<file path="config.mk">
export PLATFORM = ihp-sg13g2
export DESIGN_NAME = commit_ctrl
export DESIGN_NICKNAME = d
export VERILOG_FILES = /design/src/rtl/commit_ctrl.sv
export SDC_FILE = /design/constraint.sdc
export NUM_CORES = 1
export LEC_CHECK = 0
export BUFFER_PORTS_ARGS = -buffer_cell sg13g2_buf_2
export CAP_MARGIN = 20
export CORE_MARGIN = 17
export CORE_UTILIZATION = 25
export DETAILED_ROUTE_END_ITERATION = 10
export GPL_ROUTABILITY_DRIVEN = 0
export SETUP_SLACK_MARGIN = 0.15
export SYNTH_ARGS = -nofsm -noshare
export SYNTH_HDL_FRONTEND = slang
export SYNTH_SLANG_ARGS = --single-unit
</file>
<file path="constraint.sdc">
create_clock -name clk -period 1.6 [get_ports clk]
set_input_delay 0.08 -clock clk [delete_from_list [all_inputs] [get_ports clk]]
set_output_delay 0.08 -clock clk [all_outputs]
set_load 0.005 [all_outputs]
</file>
<file path="src/rtl/commit_ctrl.sv">
// Commit-stage sequencer: in-order retire from the ROB head into the
// RegFile, store handshake with the LSB, and mispredict flush/redirect.
module commit_ctrl #(
  parameter int ROB_IDX_W = 4,
  parameter int REG_IDX_W = 5,
  parameter int XLEN      = 32
) (
  input  logic                 clk,
  input  logic                 rst,
  input  logic                 rdy,
  input  logic                 head_valid,
  input  logic [ROB_IDX_W-1:0] head_rob_index,
  input  logic [1:0]           head_type,
  input  logic [REG_IDX_W-1:0] head_rd,
  input  logic [XLEN-1:0]      head_value,
  input  logic                 head_mispredict,
  input  logic [XLEN-1:0]      head_target_pc,
  output logic                 head_pop,
  output logic                 rob_enable,
  output logic [REG_IDX_W-1:0] rob_commit_index,
  output logic [ROB_IDX_W-1:0] rob_commit_rename,
  output logic [XLEN-1:0]      rob_commit_value,
  output logic                 store_commit_req,
  output logic [ROB_IDX_W-1:0] store_commit_rob,
  input  logic                 store_done,
  output logic                 jump_wrong,
  output logic [XLEN-1:0]      redirect_pc,
  output logic [31:0]          committed_count
);

  localparam logic [1:0] S_COMMIT = 2'd0;
  localparam logic [1:0] S_SWAIT  = 2'd1;
  localparam logic [1:0] S_FLUSH  = 2'd2;

  localparam logic [1:0] T_REG    = 2'd0;
  localparam logic [1:0] T_STORE  = 2'd1;
  localparam logic [1:0] T_BRANCH = 2'd2;
  localparam logic [1:0] T_NOP    = 2'd3;

  logic [1:0]           state_q, state_d;
  logic                 en_q, en_d;
  logic [REG_IDX_W-1:0] idx_q, idx_d;
  logic [ROB_IDX_W-1:0] ren_q, ren_d;
  logic [XLEN-1:0]      val_q, val_d;
  logic                 sreq_q, sreq_d;
  logic [ROB_IDX_W-1:0] srob_q, srob_d;
  logic                 jw_q, jw_d;
  logic [XLEN-1:0]      rpc_q, rpc_d;
  logic [31:0]          cnt_q, cnt_d;
  logic                 pop;

  always_comb begin
    state_d = state_q;
    en_d    = en_q;
    idx_d   = idx_q;
    ren_d   = ren_q;
    val_d   = val_q;
    sreq_d  = sreq_q;
    srob_d  = srob_q;
    jw_d    = jw_q;
    rpc_d   = rpc_q;
    pop     = 1'b0;
    // With rdy=0 everything holds, so a pending write is seen exactly once.
    if (rst && rdy) begin
      en_d = 1'b0;
      case (state_q)
        S_COMMIT: begin
          if (head_valid) begin
            case (head_type)
              T_REG: begin
                pop   = 1'b1;
                en_d  = 1'b1;
                idx_d = head_rd;
                ren_d = head_rob_index;
                val_d = head_value;
              end
              T_BRANCH: begin
                pop = 1'b1;
                if (head_rd != '0) begin
                  en_d  = 1'b1;
                  idx_d = head_rd;
                  ren_d = head_rob_index;
                  val_d = head_value;
                end
                if (head_mispredict) begin
                  jw_d    = 1'b1;
                  rpc_d   = head_target_pc;
                  state_d = S_FLUSH;
                end
              end
              T_STORE: begin
                sreq_d  = 1'b1;
                srob_d  = head_rob_index;
                state_d = S_SWAIT;
              end
              T_NOP: pop = 1'b1;
              default: pop = 1'b0;
            endcase
          end
        end
        S_SWAIT: begin
          if (store_done) begin
            pop     = 1'b1;
            sreq_d  = 1'b0;
            state_d = S_COMMIT;
          end
        end
        S_FLUSH: begin
          jw_d    = 1'b0;
          state_d = S_COMMIT;
        end
        default: state_d = S_COMMIT;
      endcase
    end
    cnt_d = cnt_q + {31'd0, pop};
  end

  always_ff @(posedge clk) begin
    if (!rst) begin
      state_q <= S_COMMIT;
      en_q    <= 1'b0;
      idx_q   <= '0;
      ren_q   <= '0;
      val_q   <= '0;
      sreq_q  <= 1'b0;
      srob_q  <= '0;
      jw_q    <= 1'b0;
      rpc_q   <= '0;
      cnt_q   <= '0;
    end else begin
      state_q <= state_d;
      en_q    <= en_d;
      idx_q   <= idx_d;
      ren_q   <= ren_d;
      val_q   <= val_d;
      sreq_q  <= sreq_d;
      srob_q  <= srob_d;
      jw_q    <= jw_d;
      rpc_q   <= rpc_d;
      cnt_q   <= cnt_d;
    end
  end

  assign head_pop          = pop;
  assign rob_enable        = en_q;
  assign rob_commit_index  = idx_q;
  assign rob_commit_rename = ren_q;
  assign rob_commit_value  = val_q;
  assign store_commit_req  = sreq_q;
  assign store_commit_rob  = srob_q;
  assign jump_wrong        = jw_q;
  assign redirect_pc       = rpc_q;
  assign committed_count   = cnt_q;

endmodule

</file>
==> results of run 1 <==
==> flip-flops by register name, summed over array words and instances (netlist names) <==
| signal | flops |
|---|---|
| committed_count | 32 |
| rob_commit_index | 5 |
| rob_commit_value | 32 |
| redirect_pc | 32 |
| store_commit_rob | 4 |
| jump_wrong | 1 |
| store_commit_req | 1 |
| rob_commit_rename | 4 |
| state_q | 2 |
| rob_enable | 1 |
==> cell type report <==
cell class / instances / area (sq um)
clock inverters: 14 / 76.20
inverters: 9 / 48.99
repair buffers: 347 / 3634
fillers: 2351 / 22460
tie cells: 114 / 827.4
clock buffers: 49 / 1504
multi-input cells: 351 / 3705
flip-flops and latches: 114 / 5596
==> worst paths after layout <==
path / slack, ps / cells past startpoint / endpoint
worst min-delay path: 30 / 3 / rob_commit_value[15]
worst max register to register: 290 / 7 / rob_commit_value[14]
worst max-delay path: 290 / 9 / rob_commit_value[14]
worst min register to register: 300 / 2 / store_commit_rob[1]
==> layout by cell type, fill, tap and decap left out, types with 9 or more instances in the layout <==
cell type	n
mux2_1	41
dlygate4sd3_1	75
nor2_1	20
or3_1	9
a21oi_1	56
dfrbpq_1	108
inv_1	23
buf_2	206
buf_8	35
tiehi	114
nand3_1	12
xor2_1	15
buf_16	16
buf_1	60
nand4_1	16
and2_1	47
nand2_1	48
o21ai_1	49
==> cells by family (layout without fill, tap and decap cells) <==
| group | after synthesis | in the layout | synth area share |
|---|---|---|---|
| and+or+nand+nor | 187 | 187 | 0.1799 |
| xor gates and xnor gates | 17 | 17 | 0.02549 |
| buffers and inverters | 47 | 419 | 0.04048 |
| other | 1 | 114 | 0.0007496 |
| muxes | 41 | 41 | 0.07684 |
| DFF | 114 | 114 | 0.5768 |
| AOI/OAI and AO/OA | 106 | 106 | 0.09970 |
==> where the power goes <==
group	internal, W	switching [W]
sequential	0.00391	0.0000131
combinational	0.000225	0.000167
clock	0.00298	0.00116
total	0.00711	0.00134
==> layer usage <==
layer	share of wire	vias to the layer above	GRT usage
Metal5	0.0011	-	0
Metal3	0.44	97	0.1038
Metal2	0.54	2300	0.1604
Metal1	-	2707	-
Metal4	0.020	6	0.001626
==> timing repair <==
action                                  CTS  global route
hold buffers                             76             0
endpoints found under the setup margin   50            50
pin swaps                                 3             9
endpoints found under the hold margin    79             0
gates cloned                              0             0
setup buffers                            10             7
resized for setup                         2            20
==> metrics by stage <==
stage | worst slack [ps] | total power, W | util | instances
4_1_cts | 173.0 | 0.008509 | 0.4042 | 991
3_3_place_gp | 175.4 | 0.004204 | 0.3270 | 842
2_1_floorplan | 404.9 | 0.004071 | - | 626
6_report | 286.9 | 0.008455 | 0.4067 | 998
5_1_grt | 153.2 | 0.008733 | 0.4067 | 998
3_5_place_dp | 83.60 | 0.004207 | 0.3270 | 842
==> critical path: stages <==
cell	delay [ps]
dlygate4sd3_1	370
buf_2	90
nor4_1	170
nand3b_1	130
nand3b_1	70
buf_4	120
buf_1	230
mux2_1	210
and2_1	80
==> impl_metrics.tcl, run 1 <==
set metrics [dict create \
    status "finished, violations left" \
    failed_checks "max-fanout violations" \
    drv_slew 0 \
    drc 0 \
    drt_iter0_drc 247 \
    die-area_sq_um 53260 \
    cts-root-buf "buf_8" \
    period_minus_slack_ps 1313 \
    clk_path_buf_depth 3 \
    tap_cells 0 \
    wire_per_inst_um 25.97 \
    place_area_sq_um 12370 \
    netlist-cell-type-count 31 \
    seq_area_frac_synth 0.5768 \
    area_growth_pct 58.98 \
    leakage_nw 1510 \
    ys_warn_count 1 \
    rsz0062_at_grt "false" \
    htree_levels 5 \
    synth-seq-cells 114 \
    setup_tns_ps 0 \
    clk_pin_slew_ps 20 \
    crit_fanout 8 \
    boundaryPins 194 \
    io_buffers 193 \
    die_h_um 230.8 \
    worst_slew_margin_rel 0.8560 \
    maxCapViolCount 0 \
    core_area_sq_um 37850 \
    drv_fanout 1 \
    wl_metal2_um 13950 \
    synth_top_area_frac 0.5768 \
    synthFlopType "dfrbpq_1" \
    clk_latency_ps 370 \
    drive_gt1_frac 0.2725 \
    antenna_found_initial 0 \
    cts.sinks 114 \
    dieWidth_um 230.8 \
    design_area_sq_um 15390 \
    dr_wl_metal3_um 11420 \
    ys_top_cells_by_count "dfrbpq_1 (114), a21oi_1 (56), o21ai_1 (49)" \
    nets 1067 \
    start_util 0.2558 \
    syn_inst 513 \
    drtPass1Iterations 4 \
    grt_pass1_wl_um 39270 \
    min_from "rst" \
    cts_buffers 49 \
    hold_class "in2reg" \
    rows 51 \
    vias 5110 \
    cp-startpoint "head_rd[1]" \
    cp-start-kind "input port" \
    n_antenna_cell 0 \
    finalSetupViolations 0 \
    grt_max_degree 17 \
    hold_ws_ps 28.13 \
    max_freq_ghz 0.7615 \
    crit_type "in2reg" \
    cp-end-kind "register" \
    yosys-top-cells-area "dfrbpq_1 (58%), mux2_1 (7.7%), a21oi_1 (5.2%), o21ai_1 (4.6%), and2_1 (4.4%)" \
    hold_violations 0 \
    skew_ps 16.77 \
    avgSynthCellArea_sq_um 18.87 \
    cts_tree "done" \
    grt_pass1_vias 5395 \
    r2r-start "state_q[1]" \
    overflow 0 \
    ant_nets 0 \
    cp.arrival_ps 1560 \
    yosysMostFrequentCell "dfrbpq_1" \
    routed_wl_um 25920 \
    powerDensity_nw_per_um2 549.3 \
    yosys.area.top_type "dfrbpq_1" \
    required_ps 1840 \
    place_hpwl_um 18850 \
    wl_metal4_um 523 \
    grtUsageTotal 0.06486 \
    fin_crit_sh 0.8207 \
    worstMarginPinSlew_ps 361.2 \
    vdd_drop_max_mv 13.75 \
    synthesis.area_sq_um 9682 \
    routed_via_density 5.120 \
]
Note: power is estimated with default switching activity, not from simulation.
==> run 2: changes to the inputs <==
clock period = 1.2 ns   (was 1.6 ns; I/O delays follow)
==> impl_metrics.tcl, run 2 (synthesized netlist as in run 1, its figures left out) <==
set metrics [dict create \
    status "finished, violations left" \
    failed_checks "max-fanout violations, negative setup slack" \
    fin_util 0.4359 \
    drtPass1Iterations 4 \
    routed_via_density 4.905 \
    grt_pass1_wl_um 38680 \
    n_antenna_cell 0 \
    place_hpwl_um 18720 \
    boundaryPins 194 \
    cp-end-kind "register" \
    htree_levels 5 \
    clk_path_buf_depth 3 \
    grtUsageTotal 0.06299 \
    cts-root-buf "buf_8" \
    cts_tree "done" \
    vias 5096 \
    crit_type "reg2reg" \
    vdd_drop_max_mv 12.16 \
    io_buffers 193 \
    holdPathEnd "rob_commit_value[31]" \
    core_area_sq_um 37850 \
    period_minus_slack_ps 1299 \
    r2r-end "committed_count[18]" \
    leakage_nw 1479 \
    clk_latency_ps 370 \
    place_area_sq_um 12920 \
    rows 51 \
    whs_path_depth 3 \
    required_ps 1440 \
    tap_cells 0 \
    max_freq_ghz 0.7701 \
    cts_buffers 49 \
    hold_class "in2reg" \
    clk_pin_slew_ps 20 \
    final_cell_mix "buf_2 (210), tiehi (114), dfrbpq_1 (106), dlygate4sd3_1 (73), buf_1 (67)" \
    max_stage_delay_ps 190 \
    antenna_found_initial 0 \
    setup_tns_ps -5171 \
    crit_slowest_cell "nor4_2" \
    rsz0062_at_grt "true" \
    hold_violations 0 \
    routed_wl_um 25630 \
    reg2reg_slack_ps -100 \
    worstMarginPinSlew_ps 182.8 \
    drv_fanout 1 \
    cp.arrival_ps 1540 \
    drive_gt1_frac 0.3426 \
    path_cells "nand3_1 -> nor4_2 -> buf_2 -> nand3_1 -> buf_2 -> o21ai_1 -> a21oi_2" \
    fin_crit_sh 1.082 \
    fin_cells 1039 \
    grt_max_degree 17 \
    drc 0 \
    area_growth_pct 70.41 \
    ant_nets 0 \
    ff2ff_path_depth 7 \
    worst_slew_margin_rel 0.9271 \
    powerDensity_nw_per_um2 689.5 \
    dieWidth_um 230.8 \
    drv_slew 0 \
    skew_ps 4.075 \
    cts.sinks 114 \
    wire_per_inst_um 24.67 \
    final_common_cell "buf_2" \
    min_from "rst" \
    finalSetupViolations 93 \
    maxCapViolCount 0 \
    cp-start-kind "register" \
    start_util 0.2558 \
    crit_fanout 8 \
    setup_ws_ps -98.56 \
    dp_cells 883 \
    drt_iter0_drc 226 \
    nets 1107 \
    overflow 0 \
    design_area_sq_um 16500 \
    grt_pass1_vias 5448 \
    die_h_um 230.8 \
    die-area_sq_um 53260 \
    r2r-start "committed_count[2]" \
]
run 2: cell types whose count changed in the layout (fill, tap and decap cells not counted), sizes merged:
cell | previous run | this run
buf | 320 | 364
dlygate4sd2 | 1 | 0
dlygate4sd3 | 75 | 73
run 2: layout make-up:
cell class / count / area (sq um)
Tie cell: 114 / 827.4
Clock buffer: 50 / 1511
Inverter: 9 / 48.99
Sequential cell: 114 / 5599
Clock inverter: 14 / 76.20
Multi-Input combinational cell: 351 / 3906
Fill cell: 2245 / 21350
Timing Repair Buffer: 387 / 4529
run 2: per-layer routing:
layer,GRT usage,up-vias,wire length [um]
Metal1,-,2776,-
Metal2,0.1642,2262,14790
Metal3,0.09541,58,10550
Metal4,0,0,293
Metal5,0,-,0
run 2: critical path: cells and delay by family, from the launching register on:
family,cells,cell delay [ps]
AO/OA/AOI/OAI,2,210
buffers and inverters,2,290
flip-flops,1,180
AND/OR/NAND/NOR,3,490
run 2: where the power goes:
group          internal (W)  switching (W)  total (W)
Sequential          0.00521      0.0000137    0.00522
Clock               0.00399        0.00156    0.00555
Combinational      0.000367       0.000241   0.000608
Total               0.00956        0.00181     0.0114
run 2: repair_timing:
action,in CTS,in global routing
pin swaps,26,25
setup buffers,11,8
setup endpoints to repair,113,114
gates resized for setup,62,34
hold buffers,73,0
endpoints found under the hold margin,77,0
run 2: stage by stage:
stage | hold slack [ps] | setup WS [ps] | total power, W
2_1_floorplan | 165.7 | 30.65 | 0.005438
3_3_place_gp | 229.6 | -104.5 | 0.005644
4_1_cts | 24.25 | -74.58 | 0.01145
5_1_grt | 29.28 | -183.3 | 0.01174
6_report | 26.10 | -98.56 | 0.01138
3_5_place_dp | 233.8 | -117.4 | 0.005647
run 2: how the worst max path moves through the flow:
stage	from	to	slack, ps	depth (start not counted)
CTS	state_q[0]	head_pop	-70	7
global route	committed_count[1]	committed_count[18]	-180	7
floorplan	state_q[1]	rob_commit_index[0]	30	8
global placement	state_q[1]	rob_commit_value[1]	-100	7
detailed placement	state_q[1]	rob_commit_value[7]	-120	8
finish	committed_count[2]	committed_count[18]	-100	7
==> run 3: changes to the inputs <==
RECOVER_POWER = 50   (was unset)
==> impl_metrics.tcl, run 3 (synthesized netlist as in run 1, its figures left out) <==
set metrics [dict create \
    grt_max_degree 17 \
    cts-root-buf "buf_8" \
    drc 0 \
    grt_pass1_vias 5448 \
    area_growth_pct 69.28 \
    crit_type "reg2reg" \
    fin_util 0.4331 \
    drv_slew 0 \
    cts_buffers 49 \
    n_antenna_cell 0 \
    boundaryPins 194 \
    finalSetupViolations 93 \
    period_minus_slack_ps 1300 \
    drv_fanout 1 \
    r2r-start "committed_count[2]" \
    powerDensity_nw_per_um2 693.6 \
    cp-start-kind "register" \
    min_from "rst" \
    wire_per_inst_um 24.60 \
    design_area_sq_um 16390 \
    ant_nets 0 \
    maxCapViolCount 0 \
    worst_slew_margin_rel 0.9279 \
    failed_checks "max-fanout violations, negative setup slack" \
    cp-startpoint "committed_count[2]" \
    nets 1107 \
    io_buffers 193 \
    clk_path_buf_depth 3 \
    drtPass1Iterations 4 \
    r2r-end "committed_count[18]" \
    whs_path_depth 3 \
    final_common_cell "buf_2" \
    overflow 0 \
    dieWidth_um 230.8 \
    htree_levels 5 \
    setup_ws_ps -100.3 \
    drt_iter0_drc 261 \
    place_area_sq_um 12920 \
    antenna_found_initial 0 \
    skew_ps 4.164 \
    clk_latency_ps 370 \
    hold_violations 0 \
    reg2reg_slack_ps -100 \
    grtUsageTotal 0.06299 \
    routed_wl_um 25560 \
    tap_cells 0 \
    place_ws_ps -117.4 \
    hold_class "in2reg" \
    vdd_drop_max_mv 12.31 \
    cp.arrival_ps 1540 \
    clk_pin_slew_ps 20 \
    worstMarginPinSlew_ps 180.9 \
    required_ps 1440 \
    drive_gt1_frac 0.2849 \
    crit_fanout 8 \
    cts.sinks 114 \
    place_hpwl_um 18720 \
    vias 5101 \
    leakage_nw 1478 \
    status "finished, violations left" \
    power_w 0.01137 \
    rows 51 \
    final_cell_mix "buf_2 (151), buf_1 (126), tiehi (114), dfrbpq_1 (107), dlygate4sd3_1 (73)" \
    die-area_sq_um 53260 \
    routed_via_density 4.910 \
    cts_tree "done" \
    cp-end-kind "register" \
    start_util 0.2558 \
    ff2ff_path_depth 7 \
    die_h_um 230.8 \
    holdPathEnd "rob_commit_value[31]" \
    core_area_sq_um 37850 \
    rsz0062_at_grt "true" \
    fin_crit_sh 1.084 \
    max_freq_ghz 0.7691 \
    grt_pass1_wl_um 38680 \
]
==> run 3: routing by layer <==
layer   vias to the layer above  part of all wire  wire length (um)  global-route usage
Metal5                        -                 0                 0                   0
Metal2                     2265              0.57             14610              0.1642
Metal4                        0             0.014               367                   0
Metal1                     2776                 -                 -                   -
Metal3                       60              0.41             10580             0.09541
==> run 3: worst max path at each step <==
stage                               end  slack [ps]  cells after the start
floorplan           rob_commit_index[0]          30                      8
global placement    rob_commit_value[1]        -100                      7
detailed placement  rob_commit_value[7]        -120                      8
CTS                            head_pop         -70                      7
global route        committed_count[18]        -180                      7
finish              committed_count[18]        -100                      7
==> run 3: through the flow <==
| stage | hold WS (ps) | setup TNS (ps) | cells |
|---|---|---|---|
| after CTS | 24.25 | -3921 | 1031 |
| after detailed placement | 233.8 | -6459 | 883 |
| final | 18.18 | -5079 | 1039 |
| after floorplan | 165.7 | 0 | 626 |
| after global placement | 229.6 | -5482 | 883 |
| after global routing | 29.28 | -13750 | 1039 |
==> run 3: power by group <==
| group | internal [W] | switching (W) | total (W) |
|---|---|---|---|
| Sequential | 0.00521 | 0.0000132 | 0.00522 |
| Combinational | 0.000362 | 0.000240 | 0.000601 |
| Clock | 0.00399 | 0.00156 | 0.00555 |
==> run 3: worst max-delay path, cell delays in order, from the launching register on <==
cell and delay [ps]:
dfrbpq_2 180, nand3_1 160, nor4_2 190, buf_2 140, nand3_1 140, buf_2 150, o21ai_1 130, a21oi_2 80
==> run 3: repair_timing <==
action,CTS,global route
gates resized for setup,62,34
hold endpoints to repair,77,0
hold buffers,73,0
endpoints found under the setup margin,113,114
pin swaps,26,25
setup buffers,11,8
==> run 3: layout make-up <==
| class | count | area [sq um] |
|---|---|---|
| clock buffer | 50 | 1511 |
| clock inverter | 14 | 76.20 |
| fill | 2271 | 21460 |
| inverter | 9 | 48.99 |
| multi-input combinational | 351 | 3906 |
| sequential | 114 | 5597 |
| tie | 114 | 827.4 |
| timing repair buffer | 387 | 4422 |
